<file path="config.mk">
export PLATFORM = ihp-sg13g2
export DESIGN_NAME = alu_operand_stage_flat
export DESIGN_NICKNAME = d
export VERILOG_FILES = /design/src/rtl/alu_operand_stage_if.sv /design/src/rtl/alu_operand_stage.sv /design/src/flat_wrapper.sv
export SDC_FILE = /design/constraint.sdc
export NUM_CORES = 1
export LEC_CHECK = 0
export BUFFER_PORTS_ARGS = -buffer_cell sg13g2_buf_2
export CAP_MARGIN = 25
export CORE_ASPECT_RATIO = 0.5
export CORE_MARGIN = 24
export CORE_UTILIZATION = 53
export CTS_BUF_LIST = sg13g2_buf_8
export CTS_CLUSTER_SIZE = 4
export DETAILED_ROUTE_END_ITERATION = 10
export GPL_TIMING_DRIVEN = 0
export PLACE_DENSITY = 0.84
export SYNTH_ARGS = -nofsm -noshare
export SYNTH_HDL_FRONTEND = slang
export SYNTH_SLANG_ARGS = --single-unit
</file>
<file path="constraint.sdc">
create_clock -name clk -period 3.5 [get_ports clk]
set_input_delay 0.175 -clock clk [delete_from_list [all_inputs] [get_ports clk]]
set_output_delay 0.175 -clock clk [all_outputs]
set_load 0.01 [all_outputs]
</file>
<file path="src/rtl/alu_operand_stage_if.sv">
// ID/EX operand-stage bus: decoded ID bundle, forwarding sources and the ALU-facing EX outputs.
// The master drives the ID and forwarding side; the slave (the stage itself) drives the EX side.
interface alu_operand_stage_if #(
  parameter int DATA_W = 32,
  parameter int REG_AW = 5
);
  logic              id_valid;
  logic [3:0]        id_alu_op;
  logic [REG_AW-1:0] id_rs;
  logic [REG_AW-1:0] id_rt;
  logic [DATA_W-1:0] id_rs_data;
  logic [DATA_W-1:0] id_rt_data;
  logic [DATA_W-1:0] id_imm;
  logic              id_use_imm;
  logic [4:0]        id_shamt;
  logic [REG_AW-1:0] id_rd;
  logic              id_reg_write;
  logic              id_mem_read;
  logic              flush;
  logic              exm_reg_write;
  logic [REG_AW-1:0] exm_rd;
  logic [DATA_W-1:0] exm_result;
  logic              mw_reg_write;
  logic [REG_AW-1:0] mw_rd;
  logic [DATA_W-1:0] mw_result;
  logic              stall_id;
  logic              ex_valid;
  logic [3:0]        alu_op;
  logic [DATA_W-1:0] alu_in1;
  logic [DATA_W-1:0] alu_in2;
  logic [REG_AW-1:0] ex_rd;
  logic              ex_reg_write;
  logic              ex_mem_read;
  logic              ex_illegal_op;

  modport master (
    output id_valid, id_alu_op, id_rs, id_rt, id_rs_data, id_rt_data, id_imm,
           id_use_imm, id_shamt, id_rd, id_reg_write, id_mem_read, flush,
           exm_reg_write, exm_rd, exm_result, mw_reg_write, mw_rd, mw_result,
    input  stall_id, ex_valid, alu_op, alu_in1, alu_in2, ex_rd, ex_reg_write,
           ex_mem_read, ex_illegal_op
  );

  modport slave (
    input  id_valid, id_alu_op, id_rs, id_rt, id_rs_data, id_rt_data, id_imm,
           id_use_imm, id_shamt, id_rd, id_reg_write, id_mem_read, flush,
           exm_reg_write, exm_rd, exm_result, mw_reg_write, mw_rd, mw_result,
    output stall_id, ex_valid, alu_op, alu_in1, alu_in2, ex_rd, ex_reg_write,
           ex_mem_read, ex_illegal_op
  );
endinterface

</file>
<file path="src/rtl/alu_operand_stage.sv">
// ID/EX register for the MIPS ALU: latches the decoded bundle, resolves forwarded operands,
// detects load-use hazards (stall + bubble), honours flush and flags illegal opcodes.
module alu_operand_stage #(
  parameter int DATA_W = 32,
  parameter int REG_AW = 5
) (
  input  logic               clk,
  input  logic               rst,
  alu_operand_stage_if.slave bus
);

  logic              ex_valid_q, ex_valid_d;
  logic [3:0]        op_q, op_d;
  logic [REG_AW-1:0] rs_q, rs_d;
  logic [REG_AW-1:0] rt_q, rt_d;
  logic [DATA_W-1:0] rs_data_q, rs_data_d;
  logic [DATA_W-1:0] rt_data_q, rt_data_d;
  logic [DATA_W-1:0] imm_q, imm_d;
  logic              use_imm_q, use_imm_d;
  logic [4:0]        shamt_q, shamt_d;
  logic [REG_AW-1:0] rd_q, rd_d;
  logic              reg_write_q, reg_write_d;
  logic              mem_read_q, mem_read_d;

  logic              stall;
  logic              illegal;
  logic              is_shift;
  logic [DATA_W-1:0] fwd_rs;
  logic [DATA_W-1:0] fwd_rt;

  function automatic logic [DATA_W-1:0] fwd_sel(
    input logic [REG_AW-1:0] src,
    input logic [DATA_W-1:0] rf_data,
    input logic              exm_we,
    input logic [REG_AW-1:0] exm_rd,
    input logic [DATA_W-1:0] exm_res,
    input logic              mw_we,
    input logic [REG_AW-1:0] mw_rd,
    input logic [DATA_W-1:0] mw_res
  );
    logic [DATA_W-1:0] r;
    if (src == '0)                        r = '0;
    else if (exm_we && (exm_rd == src))   r = exm_res;
    else if (mw_we && (mw_rd == src))     r = mw_res;
    else                                  r = rf_data;
    return r;
  endfunction

  // Load-use hazard: a load in EX whose destination feeds the instruction waiting in ID
  assign stall = bus.id_valid & ex_valid_q & mem_read_q & (rd_q != '0) &
                 ((rd_q == bus.id_rs) | ((rd_q == bus.id_rt) & ~bus.id_use_imm));

  always_comb begin
    ex_valid_d  = ex_valid_q;
    op_d        = op_q;
    rs_d        = rs_q;
    rt_d        = rt_q;
    rs_data_d   = rs_data_q;
    rt_data_d   = rt_data_q;
    imm_d       = imm_q;
    use_imm_d   = use_imm_q;
    shamt_d     = shamt_q;
    rd_d        = rd_q;
    reg_write_d = reg_write_q;
    mem_read_d  = mem_read_q;
    if (bus.flush || stall) begin
      ex_valid_d = 1'b0;
    end else begin
      ex_valid_d  = bus.id_valid;
      op_d        = bus.id_alu_op;
      rs_d        = bus.id_rs;
      rt_d        = bus.id_rt;
      rs_data_d   = bus.id_rs_data;
      rt_data_d   = bus.id_rt_data;
      imm_d       = bus.id_imm;
      use_imm_d   = bus.id_use_imm;
      shamt_d     = bus.id_shamt;
      rd_d        = bus.id_rd;
      reg_write_d = bus.id_reg_write;
      mem_read_d  = bus.id_mem_read;
    end
  end

  always_ff @(posedge clk or posedge rst) begin
    if (rst) begin
      ex_valid_q  <= 1'b0;
      op_q        <= '0;
      rs_q        <= '0;
      rt_q        <= '0;
      rs_data_q   <= '0;
      rt_data_q   <= '0;
      imm_q       <= '0;
      use_imm_q   <= 1'b0;
      shamt_q     <= '0;
      rd_q        <= '0;
      reg_write_q <= 1'b0;
      mem_read_q  <= 1'b0;
    end else begin
      ex_valid_q  <= ex_valid_d;
      op_q        <= op_d;
      rs_q        <= rs_d;
      rt_q        <= rt_d;
      rs_data_q   <= rs_data_d;
      rt_data_q   <= rt_data_d;
      imm_q       <= imm_d;
      use_imm_q   <= use_imm_d;
      shamt_q     <= shamt_d;
      rd_q        <= rd_d;
      reg_write_q <= reg_write_d;
      mem_read_q  <= mem_read_d;
    end
  end

  // EX stage: forwarding uses the EX-resident source numbers against the live downstream stages
  assign fwd_rs = fwd_sel(rs_q, rs_data_q, bus.exm_reg_write, bus.exm_rd, bus.exm_result,
                          bus.mw_reg_write, bus.mw_rd, bus.mw_result);
  assign fwd_rt = fwd_sel(rt_q, rt_data_q, bus.exm_reg_write, bus.exm_rd, bus.exm_result,
                          bus.mw_reg_write, bus.mw_rd, bus.mw_result);

  assign is_shift = (op_q == 4'd6) || (op_q == 4'd7);
  assign illegal  = ex_valid_q & (op_q > 4'd9);

  assign bus.stall_id      = stall;
  assign bus.ex_valid      = ex_valid_q;
  assign bus.alu_op        = op_q;
  assign bus.alu_in1       = is_shift ? fwd_rt : fwd_rs;
  assign bus.alu_in2       = is_shift ? {{(DATA_W-5){1'b0}}, shamt_q}
                                      : (use_imm_q ? imm_q : fwd_rt);
  assign bus.ex_rd         = rd_q;
  assign bus.ex_reg_write  = reg_write_q & ex_valid_q & ~illegal;
  assign bus.ex_mem_read   = mem_read_q & ex_valid_q;
  assign bus.ex_illegal_op = illegal;

endmodule

</file>
<file path="src/flat_wrapper.sv">
// flat-port wrapper written by rule: the top's interface ports become plain ports
module alu_operand_stage_flat 
#(
  parameter int DATA_W = 32,
  parameter int REG_AW = 5
)
  (clk, rst, bus_id_valid, bus_id_alu_op, bus_id_rs, bus_id_rt, bus_id_rs_data, bus_id_rt_data, bus_id_imm, bus_id_use_imm, bus_id_shamt, bus_id_rd, bus_id_reg_write, bus_id_mem_read, bus_flush, bus_exm_reg_write, bus_exm_rd, bus_exm_result, bus_mw_reg_write, bus_mw_rd, bus_mw_result, bus_stall_id, bus_ex_valid, bus_alu_op, bus_alu_in1, bus_alu_in2, bus_ex_rd, bus_ex_reg_write, bus_ex_mem_read, bus_ex_illegal_op);
  alu_operand_stage_if #(.DATA_W(DATA_W), .REG_AW(REG_AW)) bus_i ();
  input  logic clk;
  input  logic rst;
  input wire logic [$bits(bus_i.id_valid)-1:0] bus_id_valid;
  input wire logic [$bits(bus_i.id_alu_op)-1:0] bus_id_alu_op;
  input wire logic [$bits(bus_i.id_rs)-1:0] bus_id_rs;
  input wire logic [$bits(bus_i.id_rt)-1:0] bus_id_rt;
  input wire logic [$bits(bus_i.id_rs_data)-1:0] bus_id_rs_data;
  input wire logic [$bits(bus_i.id_rt_data)-1:0] bus_id_rt_data;
  input wire logic [$bits(bus_i.id_imm)-1:0] bus_id_imm;
  input wire logic [$bits(bus_i.id_use_imm)-1:0] bus_id_use_imm;
  input wire logic [$bits(bus_i.id_shamt)-1:0] bus_id_shamt;
  input wire logic [$bits(bus_i.id_rd)-1:0] bus_id_rd;
  input wire logic [$bits(bus_i.id_reg_write)-1:0] bus_id_reg_write;
  input wire logic [$bits(bus_i.id_mem_read)-1:0] bus_id_mem_read;
  input wire logic [$bits(bus_i.flush)-1:0] bus_flush;
  input wire logic [$bits(bus_i.exm_reg_write)-1:0] bus_exm_reg_write;
  input wire logic [$bits(bus_i.exm_rd)-1:0] bus_exm_rd;
  input wire logic [$bits(bus_i.exm_result)-1:0] bus_exm_result;
  input wire logic [$bits(bus_i.mw_reg_write)-1:0] bus_mw_reg_write;
  input wire logic [$bits(bus_i.mw_rd)-1:0] bus_mw_rd;
  input wire logic [$bits(bus_i.mw_result)-1:0] bus_mw_result;
  output wire logic [$bits(bus_i.stall_id)-1:0] bus_stall_id;
  output wire logic [$bits(bus_i.ex_valid)-1:0] bus_ex_valid;
  output wire logic [$bits(bus_i.alu_op)-1:0] bus_alu_op;
  output wire logic [$bits(bus_i.alu_in1)-1:0] bus_alu_in1;
  output wire logic [$bits(bus_i.alu_in2)-1:0] bus_alu_in2;
  output wire logic [$bits(bus_i.ex_rd)-1:0] bus_ex_rd;
  output wire logic [$bits(bus_i.ex_reg_write)-1:0] bus_ex_reg_write;
  output wire logic [$bits(bus_i.ex_mem_read)-1:0] bus_ex_mem_read;
  output wire logic [$bits(bus_i.ex_illegal_op)-1:0] bus_ex_illegal_op;
  assign bus_i.id_valid = bus_id_valid;
  assign bus_i.id_alu_op = bus_id_alu_op;
  assign bus_i.id_rs = bus_id_rs;
  assign bus_i.id_rt = bus_id_rt;
  assign bus_i.id_rs_data = bus_id_rs_data;
  assign bus_i.id_rt_data = bus_id_rt_data;
  assign bus_i.id_imm = bus_id_imm;
  assign bus_i.id_use_imm = bus_id_use_imm;
  assign bus_i.id_shamt = bus_id_shamt;
  assign bus_i.id_rd = bus_id_rd;
  assign bus_i.id_reg_write = bus_id_reg_write;
  assign bus_i.id_mem_read = bus_id_mem_read;
  assign bus_i.flush = bus_flush;
  assign bus_i.exm_reg_write = bus_exm_reg_write;
  assign bus_i.exm_rd = bus_exm_rd;
  assign bus_i.exm_result = bus_exm_result;
  assign bus_i.mw_reg_write = bus_mw_reg_write;
  assign bus_i.mw_rd = bus_mw_rd;
  assign bus_i.mw_result = bus_mw_result;
  assign bus_stall_id = bus_i.stall_id;
  assign bus_ex_valid = bus_i.ex_valid;
  assign bus_alu_op = bus_i.alu_op;
  assign bus_alu_in1 = bus_i.alu_in1;
  assign bus_alu_in2 = bus_i.alu_in2;
  assign bus_ex_rd = bus_i.ex_rd;
  assign bus_ex_reg_write = bus_i.ex_reg_write;
  assign bus_ex_mem_read = bus_i.ex_mem_read;
  assign bus_ex_illegal_op = bus_i.ex_illegal_op;
  alu_operand_stage #(.DATA_W(DATA_W), .REG_AW(REG_AW)) u_core (.clk(clk), .rst(rst), .bus(bus_i));
endmodule
</file>
==> results.sh, run 1 <==
export IMPL_violations="fanout limit"
export IMPL_synth_seq_area_share=0.455
export IMPL_min_period_over_period=0.657
export IMPL_synth_ff_type="dfrbpq_1"
export IMPL_synthSimpleGateAreaFrac=0.0852
export IMPL_start_util=0.543
export IMPL_p_sw_frac=0.219
export IMPL_pwr_share_seq=0.480
export IMPL_fp_dieH_um=160
export IMPL_ant_nets=0
export IMPL_yosysTopAreaCell="dfrbpq_1"
export IMPL_r2r_slack_ns=1.27
export IMPL_crit_path_start="u_core.rt_q[1]$_DFFE_PP0N_"
export IMPL_hold_path_class="input pin to flip-flop"
export IMPL_grt_pass1_wl_mm=61.9
export IMPL_synth_compound_area_frac=0.140
export IMPL_finalHoldViolations=0
export IMPL_fp_row_count=29
export IMPL_critPathTopFamily="buffers and inverters"
export IMPL_cts_sinks=124
export IMPL_worst_ep_required_time_ns=3.32
export IMPL_first_global_vias=7621
export IMPL_power_frac_clock=0.347
export IMPL_slew_violations=0
export IMPL_syn_nets=948
export IMPL_worst_slack_ns=1.20
export IMPL_crit_path_start_kind="flip-flop"
export IMPL_cts_tree="built"
export IMPL_synth_most_common_cell="o21ai_1"
export IMPL_min_from="bus_id_valid"
export IMPL_fin_worst_skew_ns=0.00544
export IMPL_ctsResizeCount=0
export IMPL_rsz0062_at_grt="false"
export IMPL_nets=1356
export IMPL_grt_overflow=0
export IMPL_critPathMaxStageDelay_ns=0.22
export IMPL_io_buffers=280
export IMPL_outcome="finished, violations left"
export IMPL_ys_ff_latch=124
export IMPL_cts_max_path_buffers=3
export IMPL_crit_buf_inv=6
export IMPL_syn_area_mm2=0.0134
export IMPL_ctsHtreeMaxLevel=5
export IMPL_finalHoldWorstSlack_ns=0.0411
export IMPL_max_freq_mhz=435
export IMPL_hold_path_endpoint="u_core.bus.ex_valid$_DFF_PP0_"
export IMPL_synthMuxAreaShare=0.211
export IMPL_dp_slack_ns=1.28
export IMPL_post_cts_setup_buffers=0
export IMPL_dpl_instance_area_mm2=0.0164
export IMPL_tightest_slew_ns=0.521
export IMPL_grt_total_usage=0.127
export IMPL_die_area_mm2=0.0437
export IMPL_cts_clk_slew_worst_paths_ns=0.02
export IMPL_tap_cells=0
export IMPL_crit_slowest_cell="dfrbpq_1"
export IMPL_cap_violations=0
export IMPL_diodes=0
export IMPL_core_area_mm2=0.0246
export IMPL_switchingPower_uw=965
export IMPL_fin_crit_ns=2.30
export IMPL_dr_pass1_iters=5
export IMPL_fill_cells=1073
export IMPL_peakVddDrop_uv=6720
export IMPL_postCtsHoldBufs=0
export IMPL_io_pins=281
export IMPL_powerDensity_mw_per_mm2=250
export IMPL_grt_max_degree=17
export IMPL_vias=7730
export IMPL_crit_chain="xor2_1 > nor4_1 > nand3_1 > buf_1 > buf_2 > buf_1 > buf_2 > buf_1 > o21ai_1 > o21ai_1 > buf_2"
export IMPL_reg2reg_depth=11
export IMPL_drive_gt1_frac=0.306
export IMPL_wire_per_inst_um=37.5
export IMPL_drt_iter0_drc=896
export IMPL_gp_congestion=0.535
export IMPL_setup_viol=0
export IMPL_synthTopCellsByArea="dfrbpq_1 46%, mux2_1 21%, o21ai_1 11%"
export IMPL_cts_root_buf="buf_8"
export IMPL_drt_wl_total_mm=43.3
export IMPL_post_dp_hpwl_mm=35.3
export IMPL_fin_area_mm2=0.0176
export IMPL_power_leakage_nw=588
export IMPL_timing_rr_end="u_core.rs_data_q[24]$_DFFE_PP0N_"
export IMPL_syn_avg_cell_area_um2=17.9
export IMPL_p_int_mw=3.43
export IMPL_p_total_mw=4.40
export IMPL_ys_warn_count=1
export IMPL_synthCells=745
export IMPL_crit_type="flip-flop to output pin"
export IMPL_clkLatencyLatePin_ns=0.30
export IMPL_cts_made_buffers=49
export IMPL_drc_errors=0
export IMPL_cp_arrival_ns=2.12
export IMPL_die_w_um=272
export IMPL_synth_top_cell_area_share=0.455
export IMPL_combPwrFrac=0.173
export IMPL_area_delta_synth_final_pct=32.0
export IMPL_netlist_top_cells_count="162 x o21ai_1, 155 x mux2_1, 124 x dfrbpq_1, 66 x nand3_1, 41 x buf_1"
export IMPL_drt_vias_per_instance=6.69
export IMPL_worst_path_max_fanout=8
export IMPL_tns_ns=0
export IMPL_hold_path_depth=2
export IMPL_synthXorXnorAreaFrac=0.0326
export IMPL_crit_path_end_kind="output pin"
export IMPL_ys_types=28
export IMPL_synth_comb_area_leader="multiplexers"
export IMPL_maxSlewHeadroom=0.792
export IMPL_rr_startpoint="u_core.bus.ex_rd[2]$_DFFE_PP0N_"
export IMPL_drv_fanout=1
export IMPL_antenna_found_initial=0
==> power by group through the flow <==
stage          logic [mW]  clock network (mW)  registers [mW]
6_report            0.762                1.53            2.11
5_1_grt             0.821                1.60            2.12
4_1_cts             0.756                1.52            2.11
3_5_place_dp        0.746                   0            2.12
3_3_place_gp        0.694                   0            2.13
2_1_floorplan       0.408                   0            2.11
==> cell type report <==
cell class              count  area, um2  area share
plain buffers              64        798      0.0453
inverters                  40        218      0.0124
repair buffers            357       3100       0.176
clock inverters             4       21.8     0.00124
clock buffers              49       1160      0.0656
multi-input cells         517       6260       0.355
flip-flops and latches    124       6070       0.345
==> flip-flops by register name, summed over array words and instances (netlist names), 4 cells and up <==
| name | count |
|---|---|
| u_core.bus.alu_op | 4 |
| u_core.bus.ex_rd | 5 |
| u_core.imm_q | 32 |
| u_core.rs_data_q | 32 |
| u_core.rs_q | 5 |
| u_core.rt_data_q | 32 |
| u_core.rt_q | 5 |
| u_core.shamt_q | 5 |
==> cells by family (layout without fill, tap and decap cells) <==
| kind of cell | Yosys count | after routing |
|---|---|---|
| flops | 124 | 124 |
| mux | 155 | 155 |
| simple gates | 127 | 127 |
| buf+inv | 104 | 514 |
| xor+xnor | 30 | 30 |
| compound gates | 205 | 205 |
==> worst max-delay path by stage <==
stage,end,slack [ns],cells after the start
after floorplan,u_core.bus.alu_op[0]$_DFFE_PP0N_,0.99,1
after global placement,u_core.rt_data_q[13]$_DFFE_PP0N_,0.14,2
after detailed placement,u_core.rs_data_q[23]$_DFFE_PP0N_,1.28,12
after CTS,bus_alu_in2[30],1.22,11
after global routing,bus_alu_in2[29],1.0,11
final,bus_alu_in2[29],1.20,11
==> through the flow <==
stage	std cells	util
4_1_cts	1155	0.717
2_1_floorplan	745	-
6_report	1155	0.717
5_1_grt	1155	0.717
3_3_place_gp	1025	0.647
3_5_place_dp	1102	0.669
==> routing by layer <==
metal	global-route usage	wire length, um
Metal5	0	224
Metal3	0.172	15900
Metal2	0.342	23300
Metal4	0.0150	3850
==> cell usage in the layout, fill, tap and decap left out, types with 3 or more instances in the layout <==
cell      instances
buf_2           289
nor4_1            5
xnor2_1          11
o21ai_1         162
a21oi_1          37
buf_8            49
nor2_1            4
nand3_1          66
buf_1           118
inv_1            44
and3_1            3
a22oi_1           5
mux2_1          155
xor2_1           19
buf_4             7
nand2b_1          6
buf_16            7
and2_1            4
nand2_1          31
dfrbpq_1        124
Power figures use the tool's default switching activity.
==> inputs of run 2 (changes only) <==
clock period = 2.3 ns   (was 3.5 ns; I/O delays follow)
==> results.sh, run 2 (synthesis gave the netlist of run 1 again) <==
export IMPL_mostFrequentLayoutCell="buf_2"
export IMPL_multi_input_area_mm2=0.00627
export IMPL_min_period_over_period=0.995
export IMPL_fill_cells=915
export IMPL_crit_type="flip-flop to output pin"
export IMPL_crit_path_start_kind="flip-flop"
export IMPL_grt_pass1_wl_mm=65.0
export IMPL_rr_startpoint="u_core.bus.ex_rd[2]$_DFFE_PP0N_"
export IMPL_worst_path_max_fanout=8
export IMPL_ant_nets=0
export IMPL_wl_metal4_mm=5.33
export IMPL_crit_path_start="u_core.rt_q[3]$_DFFE_PP0N_"
export IMPL_fin_worst_skew_ns=0.00795
export IMPL_power_frac_clock=0.343
export IMPL_clkLatencyLatePin_ns=0.30
export IMPL_grt_total_usage=0.134
export IMPL_gp_congestion=0.528
export IMPL_tns_ns=0
export IMPL_maxSlewHeadroom=0.862
export IMPL_power_leakage_nw=549
export IMPL_p_sw_frac=0.226
export IMPL_setup_viol=0
export IMPL_fin_crit_ns=2.29
export IMPL_drc_errors=0
export IMPL_fp_row_count=29
export IMPL_grt_max_degree=17
export IMPL_cts_tree="built"
export IMPL_p_total_mw=6.84
export IMPL_drt_vias_per_instance=6.89
export IMPL_cts_max_path_buffers=3
export IMPL_first_global_vias=7970
export IMPL_postLayoutCoreUtil=0.770
export IMPL_area_delta_synth_final_pct=41.8
export IMPL_die_w_um=272
export IMPL_switchingPower_mw=1.55
export IMPL_crit_path_end_kind="output pin"
export IMPL_die_area_mm2=0.0437
export IMPL_finalHoldWorstSlack_ns=0.0131
export IMPL_diodes=0
export IMPL_peakVddDrop_uv=5570
export IMPL_combPwrFrac=0.187
export IMPL_wl_metal3_mm=17.2
export IMPL_stdcell_count=1233
export IMPL_ff_latch_area_mm2=0.00607
export IMPL_tap_cells=0
export IMPL_min_from="bus_id_rs_data[30]"
export IMPL_cts_made_buffers=49
export IMPL_vias=8499
export IMPL_max_freq_mhz=437
export IMPL_violations="fanout limit"
export IMPL_drv_fanout=1
export IMPL_hold_path_class="input pin to flip-flop"
export IMPL_ctsHtreeMaxLevel=5
export IMPL_p_int_mw=5.30
export IMPL_worst_ep_required_time_ns=2.18
export IMPL_grt_overflow=0
export IMPL_tightest_slew_ns=0.346
export IMPL_worst_slack_ns=0.0121
export IMPL_wl_metal2_mm=24.6
export IMPL_io_buffers=280
export IMPL_fin_area_mm2=0.0189
export IMPL_drt_iter0_drc=1072
export IMPL_cts_clk_slew_worst_paths_ns=0.03
export IMPL_slew_violations=0
export IMPL_core_area_mm2=0.0246
export IMPL_drt_wl_total_mm=47.5
export IMPL_dpl_instance_area_mm2=0.0165
export IMPL_antenna_found_initial=0
export IMPL_wire_per_inst_um=38.5
export IMPL_cap_violations=0
export IMPL_outcome="finished, violations left"
export IMPL_drive_gt1_frac=0.294
export IMPL_dp_cells=1102
export IMPL_layout_common_cells="297 x buf_2, 162 x o21ai_1, 155 x mux2_1"
export IMPL_cts_root_buf="buf_8"
export IMPL_post_dp_hpwl_mm=35.5
export IMPL_post_cts_setup_buffers=0
export IMPL_io_pins=281
export IMPL_powerDensity_mw_per_mm2=362
export IMPL_start_util=0.543
export IMPL_cts_sinks=124
export IMPL_dr_pass1_iters=5
export IMPL_fp_dieH_um=160
export IMPL_dp_slack_ns=0.117
export IMPL_finalHoldViolations=0
export IMPL_nets=1434
export IMPL_pwr_share_seq=0.470
export IMPL_cp_arrival_ns=2.17
export IMPL_largestRegisters="u_core.imm_q: 32 flops, u_core.rs_data_q: 32 flops, u_core.rt_data_q: 32 flops"
run 2: changes by cell type in the layout (fill, tap and decap cells not counted), sizes merged:
cell	before	now
dlygate4sd3	0	78
run 2: routing by layer:
metal	up-vias	part of all wire	track usage
Metal5	-	0.0054	0.000951
Metal4	29	0.11	0.0190
Metal3	724	0.36	0.179
Metal2	4021	0.52	0.356
Metal1	3725	-	-
run 2: critical path, cell delays in order, from the launching register on:
cell and delay, ns:
dfrbpq_1 0.24, xnor2_1 0.17, nand4_1 0.27, buf_1 0.19
buf_1 0.13, buf_1 0.20, o21ai_1 0.17, nand3_1 0.17
o21ai_1 0.12, o21ai_1 0.11, buf_2 0.11
run 2: power by group through the flow:
| stage | Clock [mW] | Combinational, mW | Sequential [mW] |
|---|---|---|---|
| floorplan | 0 | 0.621 | 3.20 |
| global placement | 0 | 1.06 | 3.23 |
| detailed placement | 0 | 1.14 | 3.23 |
| CTS | 2.32 | 1.20 | 3.21 |
| global route | 2.44 | 1.36 | 3.23 |
| finish | 2.35 | 1.28 | 3.22 |
run 2: area by class of cell:
cell class                 count  share of cell area
multi-input combinational    517               0.331
clock buffer                  49              0.0611
inverter                      40              0.0116
buffer                        64              0.0423
timing repair buffer         435               0.232
sequential                   124               0.321
clock inverter                 4             0.00115
run 2: worst paths after layout:
kind	end	slack, ns	depth (start not counted)
min in group asynchronous	u_core.imm_q[20]$_DFFE_PP0N_	0.29	3
worst min register to register	u_core.imm_q[10]$_DFFE_PP0N_	0.32	1
worst max-delay path	bus_alu_in1[6]	0.01	10
worst min-delay path	u_core.rs_data_q[30]$_DFFE_PP0N_	0.01	2
max in group asynchronous	u_core.rs_data_q[15]$_DFFE_PP0N_	1.26	6
worst max register to register	u_core.rs_data_q[19]$_DFFE_PP0N_	0.20	11
run 2: what timing repair did:
| action | in CTS | in global routing |
|---|---|---|
| setup endpoints to repair | 0 | 67 |
| endpoints found under the hold margin | 52 | 26 |
| resized for setup | 0 | 9 |
| hold buffers | 52 | 26 |
==> inputs of run 3 (changes only) <==
RECOVER_POWER = 100   (was not set)
==> results.sh, run 3 (synthesis gave the netlist of run 1 again) <==
export IMPL_grt_overflow=0
export IMPL_crit_type="flip-flop to output pin"
export IMPL_start_util=0.543
export IMPL_maxSlewHeadroom=0.856
export IMPL_drt_wl_total_mm=47.4
export IMPL_nets=1434
export IMPL_slew_violations=0
export IMPL_core_area_mm2=0.0246
export IMPL_min_period_over_period=0.987
export IMPL_io_buffers=280
export IMPL_ant_nets=0
export IMPL_fill_cells=983
export IMPL_outcome="finished, violations left"
export IMPL_violations="fanout limit"
export IMPL_stdcell_count=1233
export IMPL_cp_arrival_ns=2.16
export IMPL_grt_total_usage=0.134
export IMPL_power_leakage_nw=554
export IMPL_diodes=0
export IMPL_max_freq_mhz=441
export IMPL_first_global_vias=7970
export IMPL_mostFrequentLayoutCell="buf_2"
export IMPL_drt_iter0_drc=1065
export IMPL_tap_cells=0
export IMPL_cap_violations=0
export IMPL_finalHoldViolations=0
export IMPL_drive_gt1_frac=0.229
export IMPL_tightest_slew_ns=0.361
export IMPL_hold_path_class="input pin to flip-flop"
export IMPL_worst_path_max_fanout=8
export IMPL_p_total_mw=6.78
export IMPL_fin_crit_ns=2.27
export IMPL_fin_worst_skew_ns=0.00688
export IMPL_post_dp_hpwl_mm=35.5
export IMPL_fp_dieH_um=160
export IMPL_setup_viol=0
export IMPL_vias=8525
export IMPL_cts_max_path_buffers=3
export IMPL_dr_pass1_iters=5
export IMPL_cts_clk_slew_worst_paths_ns=0.02
export IMPL_post_cts_setup_buffers=0
export IMPL_die_area_mm2=0.0437
export IMPL_drc_errors=0
export IMPL_dpl_instance_area_mm2=0.0165
export IMPL_drv_fanout=1
export IMPL_powerDensity_mw_per_mm2=366
export IMPL_cts_made_buffers=49
export IMPL_grt_pass1_wl_mm=65.0
export IMPL_io_pins=281
export IMPL_die_w_um=272
export IMPL_gp_congestion=0.528
export IMPL_drt_vias_per_instance=6.91
export IMPL_antenna_found_initial=0
export IMPL_clkLatencyLatePin_ns=0.30
export IMPL_largestRegisters="u_core.imm_q: 32 flops, u_core.rs_data_q: 32 flops, u_core.rt_data_q: 32 flops"
export IMPL_wl_metal3_mm=17.1
export IMPL_ctsHtreeMaxLevel=5
export IMPL_peakVddDrop_uv=5630
export IMPL_fin_area_mm2=0.0185
export IMPL_cts_root_buf="buf_8"
export IMPL_layout_common_cells="229 x buf_2, 190 x buf_1, 162 x o21ai_1"
export IMPL_worst_ep_required_time_ns=2.18
export IMPL_grt_max_degree=17
export IMPL_crit_path_end_kind="output pin"
export IMPL_dp_cells=1102
export IMPL_wl_metal4_mm=5.66
export IMPL_cts_sinks=124
export IMPL_crit_path_start_kind="flip-flop"
export IMPL_cts_tree="built"
export IMPL_fp_row_count=29
export IMPL_wire_per_inst_um=38.5
export IMPL_area_delta_synth_final_pct=38.8
export IMPL_wl_metal2_mm=24.2
## run 3: changes by cell type in the layout (fill, tap and decap cells not counted)
cell and change:
buf_1 +80, buf_16 -6, buf_2 -68, buf_4 -6, inv_1 +1, inv_2 -1
## run 3: per-layer routing
layer / share of wire / GRT usage / vias up
Metal1: - / - / 3716
Metal2: 0.51 / 0.356 / 4008
Metal3: 0.36 / 0.179 / 760
Metal4: 0.12 / 0.0190 / 41
Metal5: 0.0086 / 0.000951 / -
## run 3: layout make-up
cell class | count | area [um2] | share of cell area
buffer | 64 | 523 | 0.0282
multi-input combinational | 517 | 6270 | 0.338
clock inverter | 4 | 21.8 | 0.00117
timing repair buffer | 435 | 4270 | 0.230
sequential | 124 | 6070 | 0.328
inverter | 40 | 218 | 0.0117
clock buffer | 49 | 1160 | 0.0624
## run 3: where the power goes
part	switching, mW	internal, mW	total (mW)
registers	0.107	3.11	3.22
logic	0.644	0.565	1.21
clock network	0.788	1.56	2.35
total	1.54	5.24	6.78
## run 3: timing repair
item	in CTS	in global routing
endpoints found under the setup margin	0	67
hold buffers	52	26
endpoints found under the hold margin	52	26
resized for setup	0	9
## run 3: final timing paths
check | slack (ns) | to | start | depth (start not counted)
max | 0.03 | bus_alu_in2[6] | u_core.rt_q[3]$_DFFE_PP0N_ | 10
min | 0.008 | u_core.rt_data_q[24]$_DFFE_PP0N_ | bus_id_rt_data[24] | 2
max reg2reg | 0.24 | u_core.rs_data_q[19]$_DFFE_PP0N_ | u_core.bus.ex_rd[2]$_DFFE_PP0N_ | 11
min reg2reg | 0.31 | u_core.shamt_q[2]$_DFFE_PP0N_ | u_core.shamt_q[2]$_DFFE_PP0N_ | 1
max in group asynchronous | 1.20 | u_core.rs_data_q[15]$_DFFE_PP0N_ | rst | 6
min in group asynchronous | 0.34 | u_core.imm_q[20]$_DFFE_PP0N_ | rst | 3
## run 3: through the flow
stage | TNS (ns) | hold WS, ns | worst slack [ns] | utilization
3_3_place_gp | 0 | 0.281 | 0.374 | 0.647
4_1_cts | 0 | 0.000110 | 0.0561 | 0.752
6_report | 0 | 0.00823 | 0.0299 | 0.754
5_1_grt | -0.197 | -0.00732 | -0.0473 | 0.754
3_5_place_dp | 0 | 0.285 | 0.117 | 0.669
2_1_floorplan | 0 | 0.202 | 0.890 | -
## run 3: critical path, cell delays in order (launching register included)
cell	delay, ns
dfrbpq_1	0.24
xnor2_1	0.17
nand4_1	0.26
buf_1	0.18
buf_1	0.13
buf_1	0.20
o21ai_1	0.17
nand3_1	0.17
o21ai_1	0.11
o21ai_1	0.11
buf_1	0.11
